`config.mk`:
```
export PLATFORM = ihp-sg13g2
export DESIGN_NAME = fetch_unit
export DESIGN_NICKNAME = d
export VERILOG_FILES = /design/src/rtl/fetch_unit_pkg.sv /design/src/rtl/fetch_unit_npc_calc.sv /design/src/rtl/fetch_unit.sv
export SDC_FILE = /design/constraint.sdc
export NUM_CORES = 1
export LEC_CHECK = 0
export BUFFER_PORTS_ARGS = -buffer_cell sg13g2_buf_2
export CAP_MARGIN = 25
export CORE_MARGIN = 20
export CORE_UTILIZATION = 52
export DETAILED_ROUTE_END_ITERATION = 16
export HOLD_SLACK_MARGIN = 0.05
export PLACE_DENSITY = 0.91
export SLEW_MARGIN = 5
export SYNTH_ARGS = -nofsm -noshare
export SYNTH_HDL_FRONTEND = slang
export SYNTH_SLANG_ARGS = --single-unit
```
`constraint.sdc`:
```
create_clock -name clk -period 2.45 [get_ports clk]
set_input_delay 0.245 -clock clk [delete_from_list [all_inputs] [get_ports clk]]
set_output_delay 0.245 -clock clk [all_outputs]
set_load 0.01 [all_outputs]
```
`src/rtl/fetch_unit_pkg.sv`:
```
// Shared fetch-stage constants: next-PC select encoding, NOP word, default reset PC.
package fetch_unit_pkg;

  localparam int NPC_OP_LENGTH = 3;

  typedef enum logic [NPC_OP_LENGTH-1:0] {
    NPC_PC4    = 3'd0,
    NPC_BRANCH = 3'd1,
    NPC_JUMP   = 3'd2,
    NPC_JR     = 3'd3
  } npc_op_e;

  localparam logic [31:0] NOP_INSTR        = 32'h0000_0000;
  localparam logic [31:0] DEFAULT_RESET_PC = 32'h0000_3000;

  function automatic logic is_redirect_op(input logic [NPC_OP_LENGTH-1:0] op);
    return (op == NPC_BRANCH) || (op == NPC_JUMP) || (op == NPC_JR);
  endfunction

endpackage

```
`src/rtl/fetch_unit_npc_calc.sv`:
```
// Next-PC target mux: sequential, branch, jump and register-jump targets.
module npc_calc
  import fetch_unit_pkg::*;
(
  input  logic [NPC_OP_LENGTH-1:0] npc_op,
  input  logic [31:0]              pc,
  input  logic [31:0]              pc_d,
  input  logic [25:0]              instr_d,
  input  logic [31:0]              rs_data_d,
  output logic [31:0]              npc
);

  logic [31:0] pc_d_plus4;
  logic [31:0] br_offset;

  assign pc_d_plus4 = pc_d + 32'd4;
  assign br_offset  = {{14{instr_d[15]}}, instr_d[15:0], 2'b00};

  always_comb begin
    npc = pc + 32'd4;
    case (npc_op)
      NPC_BRANCH: npc = pc_d_plus4 + br_offset;
      NPC_JUMP:   npc = {pc_d_plus4[31:28], instr_d, 2'b00};
      NPC_JR:     npc = rs_data_d & 32'hFFFF_FFFC;
      default:    npc = pc + 32'd4;
    endcase
  end

endmodule

```
`src/rtl/fetch_unit.sv`:
```
// IF stage: PC register, imem addressing, IF/ID register and redirect handling.
// FETCH_DELAY_SLOT_EN keeps the instruction fetched alongside a redirect (MIPS delay slot).
module fetch_unit
  import fetch_unit_pkg::*;
#(
  parameter logic [31:0] RESET_PC        = DEFAULT_RESET_PC,
  parameter int          IMEM_ADDR_WIDTH = 10
) (
  input  logic                       clk,
  input  logic                       rst,
  input  logic                       stallF,
  input  logic [NPC_OP_LENGTH-1:0]   npcOp,
  input  logic [31:0]                rsDataD,
  output logic [IMEM_ADDR_WIDTH-1:0] imem_addr,
  input  logic [31:0]                imem_rdata,
  output logic [31:0]                instrD,
  output logic [31:0]                pcD,
  output logic [31:0]                pc8D,
  output logic                       validD,
  output logic [5:0]                 opcodeD,
  output logic [5:0]                 funcD,
  output logic [4:0]                 rsD,
  output logic [4:0]                 rtD,
  output logic [4:0]                 rdD,
  output logic [15:0]                imm16D,
  output logic                       redirectF
);

  logic [31:0] pc_q, pc_d;
  logic [31:0] instr_q, instr_d;
  logic [31:0] pcd_q, pcd_d;
  logic        valid_q, valid_d;
  logic [31:0] npc;

  npc_calc u_npc_calc (
    .npc_op    (npcOp),
    .pc        (pc_q),
    .pc_d      (pcd_q),
    .instr_d   (instr_q[25:0]),
    .rs_data_d (rsDataD),
    .npc       (npc)
  );

  assign redirectF = valid_q & ~stallF & is_redirect_op(npcOp);

  always_comb begin
    pc_d    = pc_q;
    instr_d = instr_q;
    pcd_d   = pcd_q;
    valid_d = valid_q;
    if (!stallF) begin
      pcd_d = pc_q;
      if (redirectF) begin
        pc_d = npc;
`ifdef FETCH_DELAY_SLOT_EN
        instr_d = imem_rdata;
        valid_d = 1'b1;
`else
        // wrong-path fetch squashed into a bubble
        instr_d = NOP_INSTR;
        valid_d = 1'b0;
`endif
      end else begin
        pc_d    = pc_q + 32'd4;
        instr_d = imem_rdata;
        valid_d = 1'b1;
      end
    end
  end

  always_ff @(posedge clk) begin
    if (rst) begin
      pc_q    <= RESET_PC;
      instr_q <= NOP_INSTR;
      pcd_q   <= 32'd0;
      valid_q <= 1'b0;
    end else begin
      pc_q    <= pc_d;
      instr_q <= instr_d;
      pcd_q   <= pcd_d;
      valid_q <= valid_d;
    end
  end

  assign imem_addr = pc_q[IMEM_ADDR_WIDTH+1:2];
  assign instrD    = instr_q;
  assign pcD       = pcd_q;
  assign pc8D      = pcd_q + 32'd8;
  assign validD    = valid_q;
  assign opcodeD   = instr_q[31:26];
  assign funcD     = instr_q[5:0];
  assign rsD       = instr_q[25:21];
  assign rtD       = instr_q[20:16];
  assign rdD       = instr_q[15:11];
  assign imm16D    = instr_q[15:0];

endmodule

```
Word-level counts from Yosys, hierarchy flattened
Index checks and enable logic that the tools add are counted.

Input port bits: 70. Register bits after elaboration: 97. Output and inout port bits: 151. Word-level logic and storage cells: 20.

Eq/ne operators: 3. Reductions and logical operators: 2. Multiplexer cells: 4. Bitwise gates (word level): 3. Add/sub/neg operators: 4.

Operator list (count): 32-bit case mux with 3 select lines (1); 32-bit by 3-bit adder with 32-bit output, second input constant (2); 32-bit 2-to-1 mux (2); 32-bit adder (1); 32-bit by 4-bit adder with 32-bit output, second input constant (1); 3-bit by 2-bit == test with 1-bit output, second input constant (2); 3-bit by 1-bit == test with 1-bit output, second input constant (1); 1-bit bitwise AND (2); 1-bit logical OR (2); 1-bit 2-to-1 mux (1); 1-bit NOT (1).

Depth between registers and ports, before layout
Gate-level depths: netlist of run 1.

Depth in word-level cells: 5. Depth in mapped cells: 16. Mapped depth without buffers: 11.

Cells and area by module
From an unflattened synthesis of run 1, not the netlist that was laid out.

Cell total of the unflattened synthesis: 1440. Area, all modules: 18142.9 µm².

Modules (own cells, without submodules): fetch_unit (instances 1, sequential area each 4751.9 µm², area each 10572.7 µm², cells each 725); npc_calc (instances 1, sequential area each 0.0 µm², area each 7570.2 µm², cells each 715).

Worst setup path after synthesis of run 1
Ideal clock, no wire load.

Kind: reg2reg. From: register pcd_q[6] (netlist: pcD[6]). To: register pc_q[30]. Cell stages (with the launch flop): 16. Path slack: 0.056 ns. Data required time: 2.332 ns. Setup time: 0.118 ns. Arrival: 2.275 ns. Cells stage by stage: dfrbpq_1 -> buf_16 -> and4_2 -> buf_8 -> nand4_1 -> buf_4 -> nor2_1 -> xnor2_1 -> mux2_2 -> a221oi_1 -> nand4_1 -> buf_4 -> a22oi_1 -> mux2_2 -> mux2_1 -> nand2_2.

Longest elaborated chain between the ends: 4.

Ends and longest elaborated chain: from (decl) (RTL line fetch_unit.sv:31) `logic [31:0] pcd_q, pcd_d;`; from (signal assigned) (RTL line fetch_unit.sv:80) `pcd_q <= pcd_d;`; 32-bit by 3-bit adder with 32-bit output * (RTL line fetch_unit_npc_calc.sv:16) `assign pc_d_plus4 = pc_d + 32'd4;`; 32-bit adder (RTL line fetch_unit_npc_calc.sv:22) `NPC_BRANCH: npc = pc_d_plus4 + br_offset;`; 32-bit case mux with 3 select lines * (RTL line fetch_unit_npc_calc.sv:21) `case (npc_op)`; 32-bit 2-to-1 mux * (RTL line fetch_unit.sv:53) `if (redirectF) begin`; to (signal assigned) (RTL line fetch_unit.sv:78) `pc_q <= pc_d;`; to (decl) (RTL line fetch_unit.sv:29) `logic [31:0] pc_q, pc_d;`.

Mark *: on every way between the ends. The rest lies on a longest branch, timed or not. A chain may end at the register's enable or synchronous reset.

Worst setup path in the final report of run 1
From: register pcd_q[2] (netlist: pcD[2]). To: register pc_q[30].

Same word-level chain as after synthesis.

==> reports/results.tsv, run 1 <==
metric	value	unit
Top delay family on crit path	compound AO/OA/AOI/OAI gates	
root buffer cell	buf_8	
Starting Density	53.5	%
multi-input logic area	9240	µm²
GP Congestion	0.621	
TNS Setup	0	ns
Worst Skew	0.0141	ns
Max Slew Vio Count	0	
ANT cells	0	
Synth Cell Area	15900	µm²
Setup crit start kind	flop	
Setup CP Type	reg -> reg	
Post-Synthesis Cells	1251	
slew margin rel.	86.5	%
final setup violation count	0	
Reg power frac	52.9	%
P_int	3.41	mW
Total Wirelength	42300	µm
Final Hold Fails	0	
hold_sp	rst	
crit path DAT	2.60	ns
post-DP HPWL	33600	µm
H-tree level count	4	
Metal3 Use GR	18.7	%
# rows	45	
fill count	1483	
global-route wire length before repair	62700	µm
Die X-Extent	215	µm
via count	10200	
P per Cell Area	218	nW/µm²
Design Area, Final	19500	µm²
Leak Pwr	762	nW
unique cell type count in the Yosys netlist	40	
share of post-route cells with drive strength above 1	18.7	%
largest net degree at the start of global routing	17	
DIE HEIGHT	215	µm
Tot GR Track Use	11.6	%
max_cap viols	0	
most frequent cell after synthesis	buf_1	
Power, Total	4.25	mW
IO Pins	221	
DR DRC count	0	
CP max stage delay	0.23	ns
HP Class	in -> reg	
failing checks	fanout limit	
crit path launch	pcD[2]	
GRT Metal4 Usage	0.289	%
drt first-iter violations	702	
Clk pwr share	35.5	%
Worst-path clk slew	0.03	ns
vias in the first global route	9366	
Synth area leader	dfrbpq_1	
RSZ-0062 raised after global routing	yes	
Period minus WS final	2.42	ns
sw frac	19.9	%
Max IR drop VDD	0.00646	V
Peak Freq	0.414	GHz
CTS Buf Count	17	
CORE AREA	29700	µm²
Clock Latency Late Sink	0.31	ns
placed cell areas	18300	µm²
GRT Max-Usage Layer	Metal2	
switching pwr	847	µW
nets	1687	
max-fanout violation count	1	
number of synthesized register bits	97	
Post-synth top flop	dfrbpq_1	
Post-synth top cells	buf_1 (156), nand2_1 (151), nor2_1 (101), a21oi_1 (98), dfrbpq_1 (97)	
Final ANT Viol Nets	0	
worst-margin pin slew	0.339	ns
drt first pass iters	5	
Comb power frac	11.6	%
fin crit share	98.6	%
die area	46200	µm²
Cell Chain, Critical Path	buf_2 -> and4_1 -> buf_1 -> nand3_1 -> a22oi_1 -> a21o_1 -> a22oi_1 -> a221oi_1 -> nand4_1 -> buf_2 -> a22oi_1 -> buf_2 -> mux2_2 -> mux2_1 -> nand2_2	
initial antenna violation count	0	
GR Util Metal2	28.7	%
RR Startpoint	pcD[2]	
wire length per cell	26.0	µm
clock sink count	97	
synthesis-to-layout area growth	22.6	%
top cells by area, synth	dfrbpq_1 (30%), buf_1 (7.1%), nand2_1 (6.9%)	
Yosys top cell area share	29.9	%
Seq/Total Area, Yosys	29.9	%
IO Port Bufs	218	
CP max-delay cell	dfrbpq_2	
grt total ovfl	0	
FF/Latch Area	4760	µm²
TAP cells	0	
Worst Path Buf+Inv	4	
Setup crit end kind	flop	
CTS tree	built	
syn_area_per_cell	12.7	µm²
hold_buf cts	0	
Worst Path Max Fanout	8	
Yosys Warn Count	1	
final core occ	65.6	%
status	complete, but fails checks	
CP Data Required Time	2.64	ns
Avg Vias per Cell	6.23	
Clock Tree Buf Depth	2	
worst register-to-register path: stages (launching register included):
cell and delay, ns:
dfrbpq_2 0.23, buf_2 0.12, and4_1 0.16, buf_1 0.12, nand3_1 0.15, a22oi_1 0.14, a21o_1 0.14, a22oi_1 0.12
a221oi_1 0.23, nand4_1 0.15, buf_2 0.12, a22oi_1 0.11, buf_2 0.13, mux2_2 0.19, mux2_1 0.15, nand2_2 0.06
kinds of logic after synthesis:
| kind of cell | Yosys count | synth area share (%) |
|---|---|---|
| muxes | 14 | 1.63 |
| DFF | 97 | 29.9 |
| xor gates and xnor gates | 81 | 7.39 |
| AOI/OAI and AO/OA | 287 | 18.6 |
| and+or+nand+nor | 535 | 29.9 |
| buffers and inverters | 236 | 12.6 |
| other | 1 | 0.0456 |
registers in the layout, indices dropped and copies added (netlist names):
register,flops
pc_q,32
pcD,32
validD,1
instrD,32
layout make-up:
cell class | count | share of cell area, %
multi-input cells | 917 | 47.3
clock buffers | 17 | 3.84
flip-flops and latches | 97 | 24.4
clock inverters | 15 | 0.419
tie cells | 97 | 3.61
inverters | 41 | 1.15
repair buffers | 446 | 19.2
cell usage in the layout (no fill, tap or decap), types with 26 or more instances in the layout:
cell | synthesis | routed
a21oi_1 | 98 | 97
nand2_1 | 151 | 150
inv_1 | 40 | 55
nand4_1 | 28 | 28
buf_1 | 156 | 197
nand2b_1 | 26 | 26
nand3_1 | 51 | 51
buf_2 | 12 | 242
tiehi | 1 | 97
a221oi_1 | 32 | 32
nor2b_1 | 43 | 43
a22oi_1 | 69 | 69
dfrbpq_1 | 97 | 94
o21ai_1 | 74 | 74
nor2_1 | 101 | 98
xnor2_1 | 61 | 61
metrics by stage:
stage	setup WS (ns)	instances	hold WS, ns
floorplan	0.0562	1347	0.273
global placement	-0.0356	1565	0.282
detailed placement	-0.114	1565	0.294
CTS	0.00148	1600	0.0982
global route	-0.0859	1630	0.0775
finish	0.0340	1630	0.117
power groups by stage:
stage / logic [mW] / clock network [mW] / registers (mW)
3_5_place_dp: 0.475 / 0 / 2.27
5_1_grt: 0.539 / 1.59 / 2.26
4_1_cts: 0.479 / 1.52 / 2.25
6_report: 0.495 / 1.51 / 2.25
3_3_place_gp: 0.463 / 0 / 2.27
2_1_floorplan: 0.308 / 0 / 2.26
per-layer routing:
layer | part of all wire, % | wire length [µm]
Metal5 | 0.29 | 122
Metal4 | 7.9 | 3330
Metal3 | 46 | 19300
Metal2 | 46 | 19600
final timing paths:
check | endpoint | slack, ns | cells past startpoint
worst max register to register | pc_q[30] | 0.03 | 15
worst min register to register | pc_q[1] | 0.30 | 2
worst max-delay path | pc_q[30] | 0.03 | 15
worst min-delay path | instrD[20] | 0.12 | 2
what timing repair did:
action | in CTS | in global routing
endpoints found under the setup margin | 19 | 22
resized for setup | 1 | 27
pin swaps | 4 | 27
setup buffers | 3 | 30
No activity file was read; power rests on OpenSTA's default activity.
==> run 2: changes to the inputs <==
==> constraint.sdc (replaced) <==
create_clock -name clk -period 2.45 [get_ports clk]
set_input_delay 0 -clock clk [delete_from_list [all_inputs] [get_ports clk]]
set_output_delay 0 -clock clk [all_outputs]
set_load 0.01 [all_outputs]
==> run 2 against run 1 <==
  * The run ends with fanout limit, setup timing unresolved
  * Sequential share of layout area down 0.95 points
  * Utilization grew 2.8 points
  * Via count rose by 6.3%
  * Clock skew shrank 0.0088 ns
  * Die area did not move
  * Sequential power about the same
  * First-iteration DRC count increased by 26%
  * Power rose by 2.4%
  * Critical path type unchanged
  * Critical endpoint is now pc_q[20]
==> reports/results.tsv, run 2 (synthesis gave the netlist of run 1 again) <==
metric	value	unit	change
clock sink count	97		unchanged
wire length per cell	28.9	µm	was 26.0 µm
# rows	45		unchanged
slew margin rel.	83.8	%	was 86.5%
share of post-route cells with drive strength above 1	18.9	%	was 18.7%
TAP cells	0		unchanged
DR DRC count	0		unchanged
final std cells w/o fill	1670		was 1,630
R2R cell count	16		was 15
IO Port Bufs	218		unchanged
Worst Path Max Fanout	8		unchanged
routed wire length on Metal4	5700	µm	was 3330 µm
crit path DAT	2.75	ns	was 2.60 ns
Metal3 wire len	20600	µm	was 19,300 µm
placed cell areas	18300	µm²	about the same
Clock Tree Buf Depth	2		unchanged
vias in the first global route	10000		was 9,366
Max IR drop VDD	0.00570	V	was 0.00646 V
Peak Freq	0.390	GHz	was 0.414 GHz
Crit. path cell count	16		was 15
drt first pass iters	5		unchanged
Avg Vias per Cell	6.46		was 6.23
final setup violation count	5		was 0
Setup CP Type	reg -> reg		unchanged
IO Pins	221		unchanged
Clock Latency Late Sink	0.30	ns	was 0.31 ns
GP Congestion	0.620		was 0.621
Die X-Extent	215	µm	unchanged
status	complete, but fails checks		unchanged
Max Slew Vio Count	0		unchanged
CP Data Required Time	2.64	ns	about the same
die area	46200	µm²	unchanged
Top delay family on crit path	compound AO/OA/AOI/OAI gates		unchanged
HP Class	in -> reg		unchanged
Tot GR Track Use	13.1	%	was 11.6%
Metal2 WL	21900	µm	was 19,600 µm
largest net degree at the start of global routing	17		unchanged
Cell Chain, Critical Path	and3_2 -> buf_2 -> and2_1 -> o21ai_1 -> a221oi_1 -> a221oi_1 -> buf_2 -> buf_8 -> or2_1 -> a221oi_1 -> buf_8 -> buf_1 -> a21oi_2 -> o21ai_1 -> nand4_1 -> and2_1		was buf_2 -> and4_1 -> buf_1 -> nand3_1 -> a22oi_1 -> a21o_1 -> a22oi_1 -> a221oi_1 -> nand4_1 -> buf_2 -> a22oi_1 -> buf_2 -> mux2_2 -> mux2_1 -> nand2_2
root buffer cell	buf_8		unchanged
Post-Place Cells	1561		was 1,565
failing checks	fanout limit, setup timing		was fanout limit
DIE HEIGHT	215	µm	unchanged
CTS Buf Count	17		unchanged
Setup crit end kind	flop		unchanged
Worst Skew	0.00526	ns	was 0.0141 ns
H-tree level count	4		unchanged
Worst Path Buf+Inv	5		was 4
CORE AREA	29700	µm²	unchanged
worst r2r dst	pc_q[20]		was pc_q[30]
CP max stage delay	0.24	ns	was 0.23 ns
CTS tree	built		unchanged
Most Frequent Cell on Critical Path	a221oi_1		
worst-margin pin slew	0.407	ns	was 0.339 ns
max-fanout violation count	1		unchanged
Design Area, Final	20300	µm²	was 19,500 µm²
most frequent cells in the layout	buf_2 (249), buf_1 (177), nand2_1 (150), nor2_1 (99)		was buf_2 (242), buf_1 (197), nand2_1 (150), nor2_1 (98)
crit path launch	pcD[2]		unchanged
setup slack after layout	-0.112	ns	was 0.0340 ns
Starting Density	53.5	%	unchanged
WHS	0.0850	ns	was 0.117 ns
most common cell after layout, fill and taps aside	buf_2		unchanged
Total Wirelength	48300	µm	was 42,300 µm
grt total ovfl	0		unchanged
Final ANT Viol Nets	0		unchanged
Setup crit start kind	flop		unchanged
max_cap viols	0		unchanged
Worst Setup EP	pc_q[20]		was pc_q[30]
via count	10800		was 10,200
ANT cells	0		unchanged
RSZ-0062 raised after global routing	yes		unchanged
drt first-iter violations	886		was 702
global-route wire length before repair	69700	µm	was 62,700 µm
RR Startpoint	pcD[2]		unchanged
post-DP HPWL	34500	µm	was 33,600 µm
Final Hold Fails	0		unchanged
R2R Setup Slk	-0.11	ns	was 0.03 ns
nets	1727		was 1,687
TNS Setup	-0.232	ns	was 0 ns
Worst-path clk slew	0.03	ns	about the same
initial antenna violation count	0		unchanged
Leak Pwr	734	nW	was 762 nW
final core occ	68.4	%	was 65.6%
fill count	1388		was 1,483
Period minus WS final	2.56	ns	was 2.42 ns
fin crit share	105	%	was 98.6%
P per Cell Area	214	nW/µm²	was 218 nW/µm²
CP max-delay cell	dfrbpq_2		unchanged
synthesis-to-layout area growth	27.8	%	was 22.6%
==> run 2: changes by cell type in the layout (fill, tap and decap cells not counted), sizes merged <==
cell / change
dlygate4sd3: +54
buf: -14
==> run 2: worst register-to-register path, stage by stage, from the launching register on <==
cell,delay [ns]
dfrbpq_2,0.24
and3_2,0.20
buf_2,0.14
and2_1,0.15
o21ai_1,0.07
a221oi_1,0.19
a221oi_1,0.14
buf_2,0.13
buf_8,0.09
or2_1,0.10
a221oi_1,0.20
buf_8,0.13
buf_1,0.10
a21oi_2,0.10
o21ai_1,0.15
nand4_1,0.20
and2_1,0.12
==> run 2: timing repair <==
action / in CTS / in global routing
gates cloned: 0 / 0
endpoints found under the setup margin: 16 / 21
hold buffers: 54 / 0
endpoints found under the hold margin: 53 / 0
resized for setup: 7 / 36
pin swaps: 8 / 41
setup buffers: 6 / 17
==> run 2: metal layers <==
metal | up-vias | share of wire, % | track usage, %
Metal1 | 5050 | - | -
Metal2 | 4823 | 45 | 32.7
Metal3 | 903 | 43 | 20.0
Metal4 | 19 | 12 | 1.15
Metal5 | - | 0.29 | 0
==> run 2: per-stage QoR <==
step	power (mW)	worst slack, ns
3_5_place_dp	2.75	-0.0887
3_3_place_gp	2.73	0.0460
6_report	4.36	-0.112
5_1_grt	4.46	-0.263
2_1_floorplan	2.57	0.0562
4_1_cts	4.32	0.00316
==> run 2: worst min-delay path by stage <==
stage          slack, ns  cells past startpoint         from  endpoint
3_3_place_gp        0.13                      2          rst   pc_q[1]
3_5_place_dp        0.14                      2          rst   pc_q[1]
2_1_floorplan       0.15                      3          rst  pc_q[31]
4_1_cts             0.06                      4     npcOp[0]   pc_q[2]
5_1_grt             0.07                      4     npcOp[0]   pc_q[9]
6_report            0.08                      5  rsDataD[25]  pc_q[25]
==> run 2: final cells by class <==
| type | count | area [µm²] | area share [%] |
|---|---|---|---|
| Sequential cell | 97 | 4770 | 23.4 |
| Multi-Input combinational cell | 917 | 9250 | 45.5 |
| Inverter | 41 | 225 | 1.11 |
| Clock inverter | 15 | 81.6 | 0.401 |
| Tie cell | 97 | 704 | 3.46 |
| Timing Repair Buffer | 486 | 4560 | 22.4 |
| Clock buffer | 17 | 749 | 3.68 |
==> run 2: where the power goes <==
part           switching [mW]  internal [mW]
combinational           0.318          0.249
clock                   0.536          0.997
sequential             0.0468           2.21
total                   0.902           3.45
==> run 3: changes to the inputs <==
--- a/config.mk
+++ b/config.mk
@@ -8,7 +8,7 @@
 export BUFFER_PORTS_ARGS = -buffer_cell sg13g2_buf_2
 export CAP_MARGIN = 25
 export CORE_MARGIN = 20
-export CORE_UTILIZATION = 52
+export CORE_UTILIZATION = 55
 export DETAILED_ROUTE_END_ITERATION = 16
 export HOLD_SLACK_MARGIN = 0.05
 export PLACE_DENSITY = 0.91
==> constraint.sdc (replaced) <==
create_clock -name clk -period 2.4 [get_ports clk]
set_input_delay 0 -clock clk [delete_from_list [all_inputs] [get_ports clk]]
set_output_delay 0 -clock clk [all_outputs]
set_load 0.01 [all_outputs]
==> run 3 against run 2 <==
  * The flow still finishes with violations (fanout limit, setup timing)
  * Power is 2.2% higher
  * Maximum frequency is 1.0% lower
  * Combinational power is 4.0% higher
  * Clock skew is 0.0012 ns higher
  * Routed wire length is 2.6% higher
  * Worst hold slack worse by 0.014 ns
  * Cell count is 2.9% higher
  * Sequential share of layout area is 0.53 points lower
  * Critical path type unchanged
  * Largest power group unchanged
==> reports/results.tsv, run 3 (synthesis gave the netlist of run 1 again) <==
metric	value	unit	change
Clock Latency Late Sink	0.31	ns	was 0.30 ns
share of post-route cells with drive strength above 1	19.1	%	was 18.9%
TAP cells	0		unchanged
DR DRC count	0		unchanged
initial antenna violation count	0		unchanged
via count	11300		was 10,800
drt first-iter violations	1257		was 886
Die X-Extent	210	µm	was 215 µm
most frequent cells in the layout	buf_2 (251), buf_1 (217), nand2_1 (146), nor2_1 (100), tiehi (97)		was buf_2 (249), buf_1 (177), nand2_1 (150), nor2_1 (99)
Worst-path clk slew	0.03	ns	about the same
root buffer cell	buf_8		unchanged
ANT cells	0		unchanged
CTS tree	built		unchanged
worst-margin pin slew	0.411	ns	was 0.407 ns
WHS	0.0709	ns	was 0.0850 ns
status	complete, but fails checks		unchanged
vias in the first global route	10200		was 10,000
nets	1776		was 1,727
HP Class	in -> reg		unchanged
global-route wire length before repair	71800	µm	was 69,700 µm
CP Data Required Time	2.58	ns	was 2.64 ns
CTS Buf Count	17		unchanged
GP Congestion	0.623		was 0.620
IO Pins	221		unchanged
Tot GR Track Use	14.0	%	was 13.1%
Setup CP Type	reg -> reg		unchanged
Clock Tree Buf Depth	2		unchanged
RSZ-0062 raised after global routing	yes		unchanged
crit path DAT	2.77	ns	was 2.75 ns
die area	44100	µm²	was 46,200 µm²
wire length per cell	28.8	µm	was 28.9 µm
Worst Path Max Fanout	5		was 8
Peak Freq	0.386	GHz	was 0.390 GHz
TNS Setup	-1.24	ns	was -0.232 ns
Worst Skew	0.00649	ns	was 0.00526 ns
largest net degree at the start of global routing	17		unchanged
Max IR drop VDD	0.00706	V	was 0.00570 V
setup slack after layout	-0.188	ns	was -0.112 ns
clock sink count	97		unchanged
post-DP HPWL	35100	µm	was 34,500 µm
failing checks	fanout limit, setup timing		unchanged
final setup violation count	15		was 5
Period minus WS final	2.59	ns	was 2.56 ns
H-tree level count	4		unchanged
fin crit share	108	%	was 105%
# rows	44		was 45
Setup crit start kind	flop		unchanged
IO Port Bufs	218		unchanged
Setup crit end kind	flop		unchanged
max_cap viols	0		unchanged
Max Slew Vio Count	0		unchanged
max-fanout violation count	1		unchanged
Starting Density	56.3	%	was 53.5%
Final Hold Fails	0		unchanged
Final ANT Viol Nets	0		unchanged
Leak Pwr	630	nW	was 734 nW
grt total ovfl	0		unchanged
drt first pass iters	5		unchanged
P per Cell Area	214	nW/µm²	about the same
CORE AREA	28300	µm²	was 29,700 µm²
synthesis-to-layout area growth	30.7	%	was 27.8%
most common cell after layout, fill and taps aside	buf_2		unchanged
DIE HEIGHT	210	µm	was 215 µm
Avg Vias per Cell	6.55		was 6.46
slew margin rel.	83.6	%	was 83.8%
Total Wirelength	49600	µm	was 48,300 µm
==> run 3: path summary, 6_finish.rpt <==
| check | startpoint | to | slack (ns) | depth (start not counted) |
|---|---|---|---|---|
| worst max register to register | pcD[10] | pc_q[14] | -0.19 | 15 |
| worst min-delay path | rsDataD[29] | pc_q[29] | 0.07 | 5 |
| worst max-delay path | pcD[10] | pc_q[14] | -0.19 | 15 |
| worst min register to register | pc_q[1] | pc_q[1] | 0.30 | 2 |
==> run 3: metrics by stage <==
step	cell area, µm²	std cells	total power, mW	setup slack (ns)	utilization [%]
2_1_floorplan	16600	1347	2.62	0.00621	-
3_3_place_gp	18500	1590	2.79	-0.0233	65.5
3_5_place_dp	18500	1590	2.81	-0.119	65.5
4_1_cts	20300	1684	4.42	-0.00696	71.9
5_1_grt	20800	1719	4.57	-0.291	73.6
6_report	20800	1719	4.45	-0.188	73.6
==> run 3: critical path, stage by stage, from the launching register on <==
cell and delay (ns):
dfrbpq_1 0.24, buf_1 0.15, xor2_1 0.21, and4_1 0.23, nor4_1 0.09, nor4_2 0.19
a221oi_1 0.14, buf_8 0.12, buf_8 0.08, o21ai_1 0.20, buf_1 0.15, nor4_2 0.04
nor4_2 0.19, a21o_1 0.17, and4_1 0.19, nor2b_1 0.06
==> run 3: timing repair <==
action / in CTS / in global routing
setup endpoints to repair: 15 / 21
gates resized for setup: 9 / 48
setup buffers: 9 / 38
hold buffers: 53 / 0
pin swaps: 14 / 42
endpoints found under the hold margin: 50 / 0
cloned: 0 / 0
==> run 3: area by class of cell <==
class / count / area [µm²]
clock buffer: 17 / 749
inverter: 41 / 225
timing repair buffer: 535 / 5010
fill: 1230 / 7460
sequential: 97 / 4760
clock inverter: 15 / 81.6
multi-input combinational: 917 / 9270
tie: 97 / 704
==> run 3: report_power, final <==
group          internal, mW  switching, mW
sequential             2.25         0.0479
clock                  1.02          0.540
combinational         0.259          0.331
total                  3.53          0.919
==> run 3: per-layer routing <==
layer / track usage [%] / part of all wire, % / wire, µm
Metal2: 35.8 / 46 / 22700
Metal3: 20.2 / 41 / 20400
Metal4: 1.79 / 13 / 6280
Metal5: 0 / 0.48 / 238
